File: config.mk
export PLATFORM = ihp-sg13g2
export DESIGN_NAME = ddr_rd_return_flat
export DESIGN_NICKNAME = d
export VERILOG_FILES = /design/src/rtl/ddr_fifo_pkg.sv /design/src/rtl/ddr_rd_return_if.sv /design/src/rtl/rd_credit_cnt.sv /design/src/rtl/ddr_rd_return.sv /design/src/flat_wrapper.sv
export SDC_FILE = /design/constraint.sdc
export NUM_CORES = 1
export LEC_CHECK = 0
export BUFFER_PORTS_ARGS = -buffer_cell sg13g2_buf_4
export CORE_MARGIN = 24
export CORE_UTILIZATION = 24
export DETAILED_ROUTE_END_ITERATION = 8
export PLACE_DENSITY = 0.55
export SLEW_MARGIN = 30
export SYNTH_ARGS = -nofsm -noshare
export SYNTH_HDL_FRONTEND = slang
export SYNTH_SLANG_ARGS = --single-unit
export TNS_END_PERCENT = 20
File: constraint.sdc
create_clock -name sys_clk -period 1.3 [get_ports sys_clk]
set_input_delay 0.26 -clock sys_clk [delete_from_list [all_inputs] [get_ports sys_clk]]
set_output_delay 0.26 -clock sys_clk [all_outputs]
set_load 0.02 [all_outputs]
File: src/rtl/ddr_fifo_pkg.sv
// Shared definitions for the DDR2 FIFO read path: FSM encoding, burst geometry
// and error-bit positions.
package ddr_fifo_pkg;

  // 4 bits wide so the encoding lines up with the command generator's state.
  typedef enum logic [3:0] {
    ST_IDLE  = 4'd0,
    ST_RUN   = 4'd1,
    ST_DRAIN = 4'd2,
    ST_ERR   = 4'd3
  } rd_state_t;

  localparam int ERR_UNEXP   = 0;
  localparam int ERR_OVF     = 1;
  localparam int ERR_TIMEOUT = 2;
  localparam int ERR_N       = 3;

  // App-side beats per read command: each app word carries two DQ transfers.
  function automatic int beats_of(input int write_burst);
    return write_burst / 2;
  endfunction

endpackage

File: src/rtl/ddr_rd_return_if.sv
// Bundle between the memory controller read port, the command generator and
// the output FIFO write port. master drives the block's inputs, slave is the block.
interface ddr_rd_return_if #(
  parameter int DATA_WIDTH = 64
);
  logic                      phy_init_done;
  logic                      enable;
  logic                      rd_addr_en;
  logic                      rd_data_valid;
  logic [2*DATA_WIDTH-1:0]   rd_data_fifo_out;
  logic [9:0]                out_wr_count;
  logic                      out_full;
  logic                      rd_en;
  logic                      out_wr;
  logic [2*DATA_WIDTH-1:0]   out_din;
  logic [3:0]                outstanding;
  logic                      busy;
  logic                      err_unexp;
  logic                      err_ovf;
  logic                      err_timeout;

  modport master (
    output phy_init_done, enable, rd_addr_en, rd_data_valid, rd_data_fifo_out,
           out_wr_count, out_full,
    input  rd_en, out_wr, out_din, outstanding, busy, err_unexp, err_ovf, err_timeout
  );

  modport slave (
    input  phy_init_done, enable, rd_addr_en, rd_data_valid, rd_data_fifo_out,
           out_wr_count, out_full,
    output rd_en, out_wr, out_din, outstanding, busy, err_unexp, err_ovf, err_timeout
  );
endinterface

File: src/rtl/rd_credit_cnt.sv
// Read-credit bookkeeping: commands in flight, beat position within the current
// burst, and whether one more read may be granted without risking FIFO overflow.
module rd_credit_cnt
  import ddr_fifo_pkg::*;
#(
  parameter int BEATS           = 4,
  parameter int MAX_OUTSTANDING = 8,
  parameter int FIFO_DEPTH      = 1024
) (
  input  logic       clk_i,
  input  logic       rst_i,
  input  logic       rd_addr_en_i,
  input  logic       rd_data_valid_i,
  input  logic       rd_en_i,
  input  logic [9:0] out_wr_count_i,
  output logic [3:0] outstanding_o,
  output logic       grant_ok_o,
  output logic       sat_err_o
);
  localparam int BW    = (BEATS > 1) ? $clog2(BEATS) : 1;
  localparam int RES_W = 16;

  logic [3:0]       outstanding_q, outstanding_d;
  logic [BW-1:0]    beat_q, beat_d;
  logic             last_beat, inc, dec, at_max;
  logic [RES_W-1:0] reserved;
  logic [4:0]       inflight;

  always_comb begin
    last_beat = rd_data_valid_i && (beat_q == BW'(BEATS - 1));
    at_max    = (outstanding_q == 4'(MAX_OUTSTANDING));
    inc       = rd_addr_en_i;
    dec       = last_beat && (outstanding_q != 4'd0);
    sat_err_o = inc && !dec && at_max;

    outstanding_d = outstanding_q;
    if (inc && !dec && !at_max) outstanding_d = outstanding_q + 4'd1;
    else if (dec && !inc)       outstanding_d = outstanding_q - 4'd1;

    beat_d = beat_q;
    if (rd_data_valid_i) beat_d = last_beat ? '0 : beat_q + BW'(1);

    // A grant being consumed this cycle is not yet in outstanding_q.
    inflight   = 5'(outstanding_q) + 5'(rd_en_i && rd_addr_en_i);
    reserved   = RES_W'(out_wr_count_i) + RES_W'(outstanding_q) * RES_W'(BEATS);
    grant_ok_o = (inflight < 5'(MAX_OUTSTANDING)) &&
                 (reserved + RES_W'(2 * BEATS) <= RES_W'(FIFO_DEPTH));
  end

  always_ff @(posedge clk_i) begin
    if (rst_i) begin
      outstanding_q <= '0;
      beat_q        <= '0;
    end else begin
      outstanding_q <= outstanding_d;
      beat_q        <= beat_d;
    end
  end

  assign outstanding_o = outstanding_q;

endmodule

File: src/rtl/ddr_rd_return.sv
// DDR2 read-return path: grants reads when downstream space is guaranteed,
// forwards controller beats to the output FIFO and raises sticky protocol errors.
module ddr_rd_return
  import ddr_fifo_pkg::*;
#(
  parameter int DATA_WIDTH      = 64,
  parameter int WRITE_BURST     = 8,
  parameter int MAX_OUTSTANDING = 8,
  parameter int FIFO_DEPTH      = 1024,
  parameter int TIMEOUT         = 255
) (
  input  logic            sys_clk,
  input  logic            reset,
  ddr_rd_return_if.slave  bus
);
  localparam int BEATS = beats_of(WRITE_BURST);
  localparam int WD_W  = $clog2(TIMEOUT + 1);

  rd_state_t               state_q;
  logic                    rd_en_q;
  logic                    out_wr_q;
  logic [2*DATA_WIDTH-1:0] out_din_q;
  logic [ERR_N-1:0]        err_q, err_det;
  logic [WD_W-1:0]         wdog_q, wdog_d;
  logic                    wdog_fire, grant_ok, sat_err;
  logic [3:0]              outstanding;

  rd_credit_cnt #(
    .BEATS          (BEATS),
    .MAX_OUTSTANDING(MAX_OUTSTANDING),
    .FIFO_DEPTH     (FIFO_DEPTH)
  ) u_credit (
    .clk_i          (sys_clk),
    .rst_i          (reset),
    .rd_addr_en_i   (bus.rd_addr_en),
    .rd_data_valid_i(bus.rd_data_valid),
    .rd_en_i        (rd_en_q),
    .out_wr_count_i (bus.out_wr_count),
    .outstanding_o  (outstanding),
    .grant_ok_o     (grant_ok),
    .sat_err_o      (sat_err)
  );

  always_comb begin
    wdog_d    = wdog_q;
    wdog_fire = 1'b0;
    if (bus.rd_data_valid || outstanding == 4'd0) begin
      wdog_d = '0;
    end else if (wdog_q != WD_W'(TIMEOUT)) begin
      wdog_d    = wdog_q + WD_W'(1);
      wdog_fire = (wdog_q == WD_W'(TIMEOUT - 1));
    end

    err_det              = '0;
    err_det[ERR_UNEXP]   = (bus.rd_data_valid && outstanding == 4'd0) || sat_err;
    err_det[ERR_OVF]     = bus.rd_data_valid && bus.out_full;
    err_det[ERR_TIMEOUT] = wdog_fire;
  end

  // rd_en is decided alongside the next state so it drops in the same cycle ERR/DRAIN is entered.
  always_ff @(posedge sys_clk) begin
    if (reset) begin
      state_q <= ST_IDLE;
      rd_en_q <= 1'b0;
      err_q   <= '0;
      wdog_q  <= '0;
    end else begin
      err_q  <= err_q | err_det;
      wdog_q <= wdog_d;
      if (|err_det) begin
        state_q <= ST_ERR;
        rd_en_q <= 1'b0;
      end else begin
        case (state_q)
          ST_IDLE: begin
            rd_en_q <= 1'b0;
            if (bus.phy_init_done && bus.enable) begin
              state_q <= ST_RUN;
              rd_en_q <= grant_ok;
            end
          end
          ST_RUN: begin
            if (!bus.enable) begin
              state_q <= ST_DRAIN;
              rd_en_q <= 1'b0;
            end else begin
              rd_en_q <= grant_ok;
            end
          end
          ST_DRAIN: begin
            rd_en_q <= 1'b0;
            if (outstanding == 4'd0) state_q <= ST_IDLE;
          end
          default: rd_en_q <= 1'b0;
        endcase
      end
    end
  end

  always_ff @(posedge sys_clk) begin
    if (reset) begin
      out_wr_q  <= 1'b0;
      out_din_q <= '0;
    end else begin
      out_wr_q <= bus.rd_data_valid && !bus.out_full;
      if (bus.rd_data_valid && !bus.out_full) out_din_q <= bus.rd_data_fifo_out;
    end
  end

  assign bus.rd_en       = rd_en_q;
  assign bus.out_wr      = out_wr_q;
  assign bus.out_din     = out_din_q;
  assign bus.outstanding = outstanding;
  assign bus.busy        = (outstanding != 4'd0);
  assign bus.err_unexp   = err_q[ERR_UNEXP];
  assign bus.err_ovf     = err_q[ERR_OVF];
  assign bus.err_timeout = err_q[ERR_TIMEOUT];

endmodule

File: src/flat_wrapper.sv
// flat-port wrapper written by rule: the top's interface ports become plain ports
module ddr_rd_return_flat import ddr_fifo_pkg::*;
#(
  parameter int DATA_WIDTH      = 64,
  parameter int WRITE_BURST     = 8,
  parameter int MAX_OUTSTANDING = 8,
  parameter int FIFO_DEPTH      = 1024,
  parameter int TIMEOUT         = 255
)
  (sys_clk, reset, bus_phy_init_done, bus_enable, bus_rd_addr_en, bus_rd_data_valid, bus_rd_data_fifo_out, bus_out_wr_count, bus_out_full, bus_rd_en, bus_out_wr, bus_out_din, bus_outstanding, bus_busy, bus_err_unexp, bus_err_ovf, bus_err_timeout);
  ddr_rd_return_if #(.DATA_WIDTH(DATA_WIDTH)) bus_i ();
  input  logic sys_clk;
  input  logic reset;
  input wire logic [$bits(bus_i.phy_init_done)-1:0] bus_phy_init_done;
  input wire logic [$bits(bus_i.enable)-1:0] bus_enable;
  input wire logic [$bits(bus_i.rd_addr_en)-1:0] bus_rd_addr_en;
  input wire logic [$bits(bus_i.rd_data_valid)-1:0] bus_rd_data_valid;
  input wire logic [$bits(bus_i.rd_data_fifo_out)-1:0] bus_rd_data_fifo_out;
  input wire logic [$bits(bus_i.out_wr_count)-1:0] bus_out_wr_count;
  input wire logic [$bits(bus_i.out_full)-1:0] bus_out_full;
  output wire logic [$bits(bus_i.rd_en)-1:0] bus_rd_en;
  output wire logic [$bits(bus_i.out_wr)-1:0] bus_out_wr;
  output wire logic [$bits(bus_i.out_din)-1:0] bus_out_din;
  output wire logic [$bits(bus_i.outstanding)-1:0] bus_outstanding;
  output wire logic [$bits(bus_i.busy)-1:0] bus_busy;
  output wire logic [$bits(bus_i.err_unexp)-1:0] bus_err_unexp;
  output wire logic [$bits(bus_i.err_ovf)-1:0] bus_err_ovf;
  output wire logic [$bits(bus_i.err_timeout)-1:0] bus_err_timeout;
  assign bus_i.phy_init_done = bus_phy_init_done;
  assign bus_i.enable = bus_enable;
  assign bus_i.rd_addr_en = bus_rd_addr_en;
  assign bus_i.rd_data_valid = bus_rd_data_valid;
  assign bus_i.rd_data_fifo_out = bus_rd_data_fifo_out;
  assign bus_i.out_wr_count = bus_out_wr_count;
  assign bus_i.out_full = bus_out_full;
  assign bus_rd_en = bus_i.rd_en;
  assign bus_out_wr = bus_i.out_wr;
  assign bus_out_din = bus_i.out_din;
  assign bus_outstanding = bus_i.outstanding;
  assign bus_busy = bus_i.busy;
  assign bus_err_unexp = bus_i.err_unexp;
  assign bus_err_ovf = bus_i.err_ovf;
  assign bus_err_timeout = bus_i.err_timeout;
  ddr_rd_return #(.DATA_WIDTH(DATA_WIDTH), .WRITE_BURST(WRITE_BURST), .MAX_OUTSTANDING(MAX_OUTSTANDING), .FIFO_DEPTH(FIFO_DEPTH), .TIMEOUT(TIMEOUT)) u_core (.sys_clk(sys_clk), .reset(reset), .bus(bus_i));
endmodule
# ---- Word level (Yosys, flattened, before mapping)
# Index checks and enable logic that the tools add are counted.
dict set report totals {
  input_bits 145
  ff_bits 151
  elab_cells 73
}
dict set report op_classes {
  order_cmp 2
  n_reduce_logical 29
  add_sub_neg 7
  n_eq_ne 12
  n_mux 13
  bitwise_logic 1
}
# operator n
set ops {}
lappend ops {{$mux W4} 5}
lappend ops {{$add A11 B4 Y12 const B} 1}
lappend ops {{$le A12 B11 Y1 const B} 1}
lappend ops {{$logic_and A1 B1 Y1} 12}
lappend ops {{$pmux W4 S3} 1}
lappend ops {{$add A10 B6 Y11} 1}
lappend ops {{$add A8 B1 Y8 const B} 1}
lappend ops {{$eq A8 B8 Y1 const B} 1}
lappend ops {{$logic_not A4 Y1} 2}
lappend ops {{$ne A8 B8 Y1 const B} 1}
lappend ops {{$reduce_and A4 Y1} 2}
lappend ops {{$reduce_bool A4 Y1} 2}
lappend ops {{$ne A3 B1 Y1 const B} 2}
lappend ops {{$add A4 B1 Y5} 1}
lappend ops {{$lt A5 B4 Y1 const B} 1}
lappend ops {{$add A4 B1 Y4 const B} 1}
lappend ops {{$eq A4 B1 Y1 const B} 1}
lappend ops {{$eq A4 B2 Y1 const B} 1}
lappend ops {{$eq A4 B4 Y1 const B} 1}
lappend ops {{$logic_not A1 Y1} 4}
lappend ops {{$mux W1} 4}
lappend ops {{$mux W2} 2}
lappend ops {{$ne A2 B1 Y1 const B} 2}
lappend ops {{$reduce_or A4 Y1} 1}
lappend ops {{other kinds (12)} 13}

# ---- Depth between registers and ports, before layout
dict set report logic_depth {
  word_depth 10
  depth_mapped 7
}

# ---- By module
# A second synthesis with hierarchy kept.
dict set report hier_totals {
  cells_unflattened 720
  area_unflattened_um2 12163.7
}
# module area_each_um2 cells_each n_inst
set modules_own_cells {}
lappend modules_own_cells {ddr_rd_return 11087.8 640 1}
lappend modules_own_cells {rd_credit_cnt 1075.9 80 1}

# ---- Worst setup path after synthesis
# OpenSTA, ideal clock, no wires.
dict set report synth_timing {
  path_kind {input to register}
  startpoint {input port bus_rd_data_valid}
  endpoint {register u_core.rd_en_q (netlist: u_core.bus.rd_en)}
  n_path_buf 2
  arrival_time_ns 0.948
  setup_ns 0.125
  stages 7
  slack_ns 0.227
  path_cell_list {buf_16 -> nand3_1 -> buf_4 -> a21o_1 -> a221oi_1 -> nand3_1 -> a21oi_1}
}
dict set report synth_between {
  elab_chain_len 7
}
# element line_no
set synth_lines {}
lappend synth_lines {{start, declared} flat_wrapper.sv:17} ;# input wire logic [$bits(bus_i.rd_data_valid)-1:0] bus_rd_data_valid;
lappend synth_lines {{$logic_and A1 B1 Y1} rd_credit_cnt.sv:30} ;# last_beat = rd_data_valid_i && (beat_q == BW'(BEATS - 1));
lappend synth_lines {{$logic_and A1 B1 Y1} rd_credit_cnt.sv:33} ;# dec = last_beat && (outstanding_q != 4'd0);
lappend synth_lines {{$logic_not A1 Y1} rd_credit_cnt.sv:34} ;# sat_err_o = inc && !dec && at_max;
lappend synth_lines {{$logic_and A1 B1 Y1 (2 in a row)} rd_credit_cnt.sv:34}
lappend synth_lines {{$logic_or A1 B1 Y1} ddr_rd_return.sv:55} ;# err_det[ERR_UNEXP] = (bus.rd_data_valid && outstanding == 4'd0) || sat_err;
lappend synth_lines {{$reduce_or A4 Y1 (no source line) (*)} -}
lappend synth_lines {{end signal, assigned} ddr_rd_return.sv:79} ;# rd_en_q <= grant_ok;
lappend synth_lines {{end signal, assigned} ddr_rd_return.sv:87} ;# rd_en_q <= grant_ok;
lappend synth_lines {{end, declared} ddr_rd_return.sv:20} ;# logic rd_en_q;
# Mark *: on every way between the ends. The rest lies on a longest branch, timed or not.
# A chain may end at the register's enable or synchronous reset.

# ---- Worst setup path after layout
dict set report layout_timing {
  startpoint {register u_core.u_credit.outstanding_q[3] (netlist: u_core.u_credit.outstanding_o[3])}
  endpoint {output port bus_busy}
}
dict set report layout_between {
  elab_chain_len 1
}
# element line_no
set layout_lines {}
lappend layout_lines {{start, declared} rd_credit_cnt.sv:23} ;# logic [3:0] outstanding_q, outstanding_d;
lappend layout_lines {{start signal, assigned} rd_credit_cnt.sv:55} ;# outstanding_q <= outstanding_d;
lappend layout_lines {{$reduce_bool A4 Y1} ddr_rd_return.sv:114} ;# assign bus.busy = (outstanding != 4'd0);
lappend layout_lines {{end, declared} flat_wrapper.sv:25} ;# output wire logic [$bits(bus_i.busy)-1:0] bus_busy;
# Every way passes these cells.

==> results.sh <==
export IMPL_status="finished, violations left"
export IMPL_violations="fanout limit"
export IMPL_rows=58
export IMPL_grtUsageTotal_pct=6.13
export IMPL_cts_sink_count=149
export IMPL_cp_slowest_cell="dfrbpq_2"
export IMPL_rsz0062_at_grt="no"
export IMPL_dieWidth_um=272
export IMPL_die_h_um=272
export IMPL_synth_flop_cell="dfrbpq_1"
export IMPL_yosysWarnings=1
export IMPL_ys_types=30
export IMPL_wire_per_inst_um=28.2
export IMPL_ctsRootBufferMaster="buf_8"
export IMPL_setup_slack_ns=0.0799
export IMPL_hold_class="in -> reg"
export IMPL_metal3_wirelength_um=17100
export IMPL_cts_tree="done"
export IMPL_synth_most_common_cell="nand2_1"
export IMPL_setup_viol=0
export IMPL_vias=6168
export IMPL_hpwl_um=28400
export IMPL_initial_core_util_pct=24.5
export IMPL_cp_slowest_stage_delay_ns=0.22
export IMPL_yosys_area_top_type_share_pct=60.7
export IMPL_cts_hold_buffers=0
export IMPL_antenna_found_initial=0
export IMPL_hold_ws_ns=0.0566
export IMPL_yosys_area_top_type="dfrbpq_1"
export IMPL_fmax_ghz=0.820
export IMPL_power_density_mw_per_mm2=679
export IMPL_crit_buf_inv=2
export IMPL_design_core_area_mm2=0.0490
export IMPL_ys_seq_area_share_pct=60.7
export IMPL_cap_viol_max_count=0
export IMPL_ant_nets=0
export IMPL_path_class="reg -> out"
export IMPL_fin_area_mm2=0.0192
export IMPL_grt_max_degree=17
export IMPL_ys_top_cells_by_area="dfrbpq_1 (61%), nand2_1 (16%), a21oi_1 (10%)"
export IMPL_place_gp_congestion=0.579
export IMPL_wirelength_metal2_um=17300
export IMPL_min_period_ns=1.22
export IMPL_io_buffers=282
export IMPL_route_detailed_drc=0
export IMPL_nets=1368
export IMPL_grt_pass1_wl_um=50400
export IMPL_synthesis_area_mm2=0.0120
export IMPL_hold_viol_final=0
export IMPL_first_pass_iters=4
export IMPL_slew_headroom_pct=89.4
export IMPL_synth_area_per_cell_um2=16.9
export IMPL_clk_insertion_delay_late_ns=0.37
export IMPL_path_cells="nor4_2, inv_2, buf_4"
export IMPL_fin_crit_sh_pct=93.9
export IMPL_ctsHtreeMaxLevel=5
export IMPL_fin_tns_setup_ns=0
export IMPL_fillers=3109
export IMPL_drv_fanout=1
export IMPL_dr_wl_metal4_um=392
export IMPL_max_vdd_ir_drop_mv=10.3
export IMPL_cts_made_buffers=49
export IMPL_synth_commonest_cells="nand2_1 (266), dfrbpq_1 (149), a21oi_1 (139), buf_1 (44), nor2_1 (22)"
export IMPL_finalWirelength_um=34800
export IMPL_tightestPinTransition_ns=0.266
export IMPL_crit_fanout=7
export IMPL_pre_cts_slack_ns=0.0788
export IMPL_syn_inst=714
export IMPL_cp_start_kind="flip-flop"
export IMPL_skew_ns=0.00272
export IMPL_clk_pin_slew_ns=0.03
export IMPL_grt_overflow_total=0
export IMPL_crit_required_ns=1.04
export IMPL_dpl_instance_area_mm2=0.0176
export IMPL_drive_above_1_share_pct=30.3
export IMPL_clockBufferDepth=3
export IMPL_ys_ff_latch=149
export IMPL_dieArea_mm2=0.0739
export IMPL_viasPerCell=5.01
export IMPL_diodes=0
export IMPL_area_delta_synth_final_pct=59.8
export IMPL_cp_arrival_ns=0.96
export IMPL_grt_pass1_vias=6562
export IMPL_tap_cells=0
export IMPL_ioPinCount=283
export IMPL_critPathTopFamily="flip-flops"
export IMPL_drt_iter0_drc=201
export IMPL_slew_violations=0
export IMPL_power_leakage_nw=2000
export IMPL_endpoint_kind="output port"
area by class of cell:
cell class                 instances  area, um2  area share, %
sequential                       149       7300           38.0
timing repair buffer             365       5040           26.2
multi-input combinational        503       4200           21.9
clock buffer                      49       1500           7.83
tie                              149       1080           5.63
clock inverter                    11       59.9          0.311
inverter                           6       34.5          0.179
layer usage:
layer   GRT usage (%)  up-vias  part of all wire [%]
Metal5              0        -                     0
Metal4              0        0                   1.1
Metal3           10.9       54                    49
Metal2           13.9     2778                    50
Metal1              -     3336                     -
final timing paths:
kind,endpoint,depth (start not counted),slack (ns),startpoint
worst max-delay path,bus_busy,3,0.08,u_core.u_credit.outstanding_o[3]
worst min-delay path,u_core.bus.out_din[71],3,0.06,bus_rd_data_fifo_out[71]
worst max register to register,u_core.state_q[1],5,0.16,u_core.wdog_q[5]
worst min register to register,u_core.err_q[0],2,0.28,u_core.err_q[0]
worst reg2reg max path: cells and delay by family, from the launching register on:
family	cells	stage delay, ns
buffers and inverters	1	0.12
AOI/OAI and AO/OA	2	0.22
DFF	1	0.23
and+or+nand+nor	2	0.44
placed cells by master (no fill, tap or decap):
master and count:
buf_4 287, nand2_1 266, tiehi 149, dfrbpq_1 146, a21oi_1 139, buf_8 50, buf_1 46, nor2_1 22
inv_1 16, buf_16 16, buf_2 15, nand3_1 9, o21ai_1 9, nor2b_1 7, nor3_1 6, xnor2_1 6
a221oi_1 6, and2_1 5, nand4_1 4, xor2_1 4, or2_1 4, nand2b_1 3, a21o_1 3, dfrbpq_2 3
and4_1 2, nor4_1 2, mux2_1 2, nor4_2 1, inv_2 1, a22oi_1 1, and3_1 1, nand3b_1 1
metrics by stage:
step | util, % | std cells | power [mW]
final | 39.2 | 1232 | 13.1
after floorplan | - | 862 | 7.03
after global routing | 39.2 | 1232 | 13.6
after detailed placement | 35.9 | 1169 | 7.71
after CTS | 39.2 | 1230 | 13.2
after global placement | 35.9 | 1169 | 7.70
where the power goes:
group	internal [mW]	switching [mW]
Sequential	6.46	0.0781
Clock	3.67	1.72
Combinational	0.578	0.542
Total	10.7	2.34
sequential cells by signal, summed over array words and instances, names as in the netlist:
signal and count:
u_core.u_credit.outstanding_o 4, u_core.bus.out_din 128, u_core.bus.out_wr 1, u_core.u_credit.beat_q 2, u_core.wdog_q 8, u_core.bus.rd_en 1
u_core.err_q 3, u_core.state_q 2
cells by family (layout without fill, tap and decap cells):
kind of cell | Yosys count | in the layout | synth area share [%]
buffers and inverters | 61 | 431 | 4.36
other | 1 | 149 | 0.0603
AOI/OAI and AO/OA | 158 | 158 | 12.3
muxes | 2 | 2 | 0.302
DFF | 149 | 149 | 60.7
and+or+nand+nor | 333 | 333 | 21.1
xor gates and xnor gates | 10 | 10 | 1.21
repair_timing:
item                                    4_1_cts  5_1_grt
endpoints found under the setup margin        1        1
gates resized for setup                       2        2
pin swaps                                     1        1
setup buffers                                 1        2
Power figures use the tool's default switching activity.
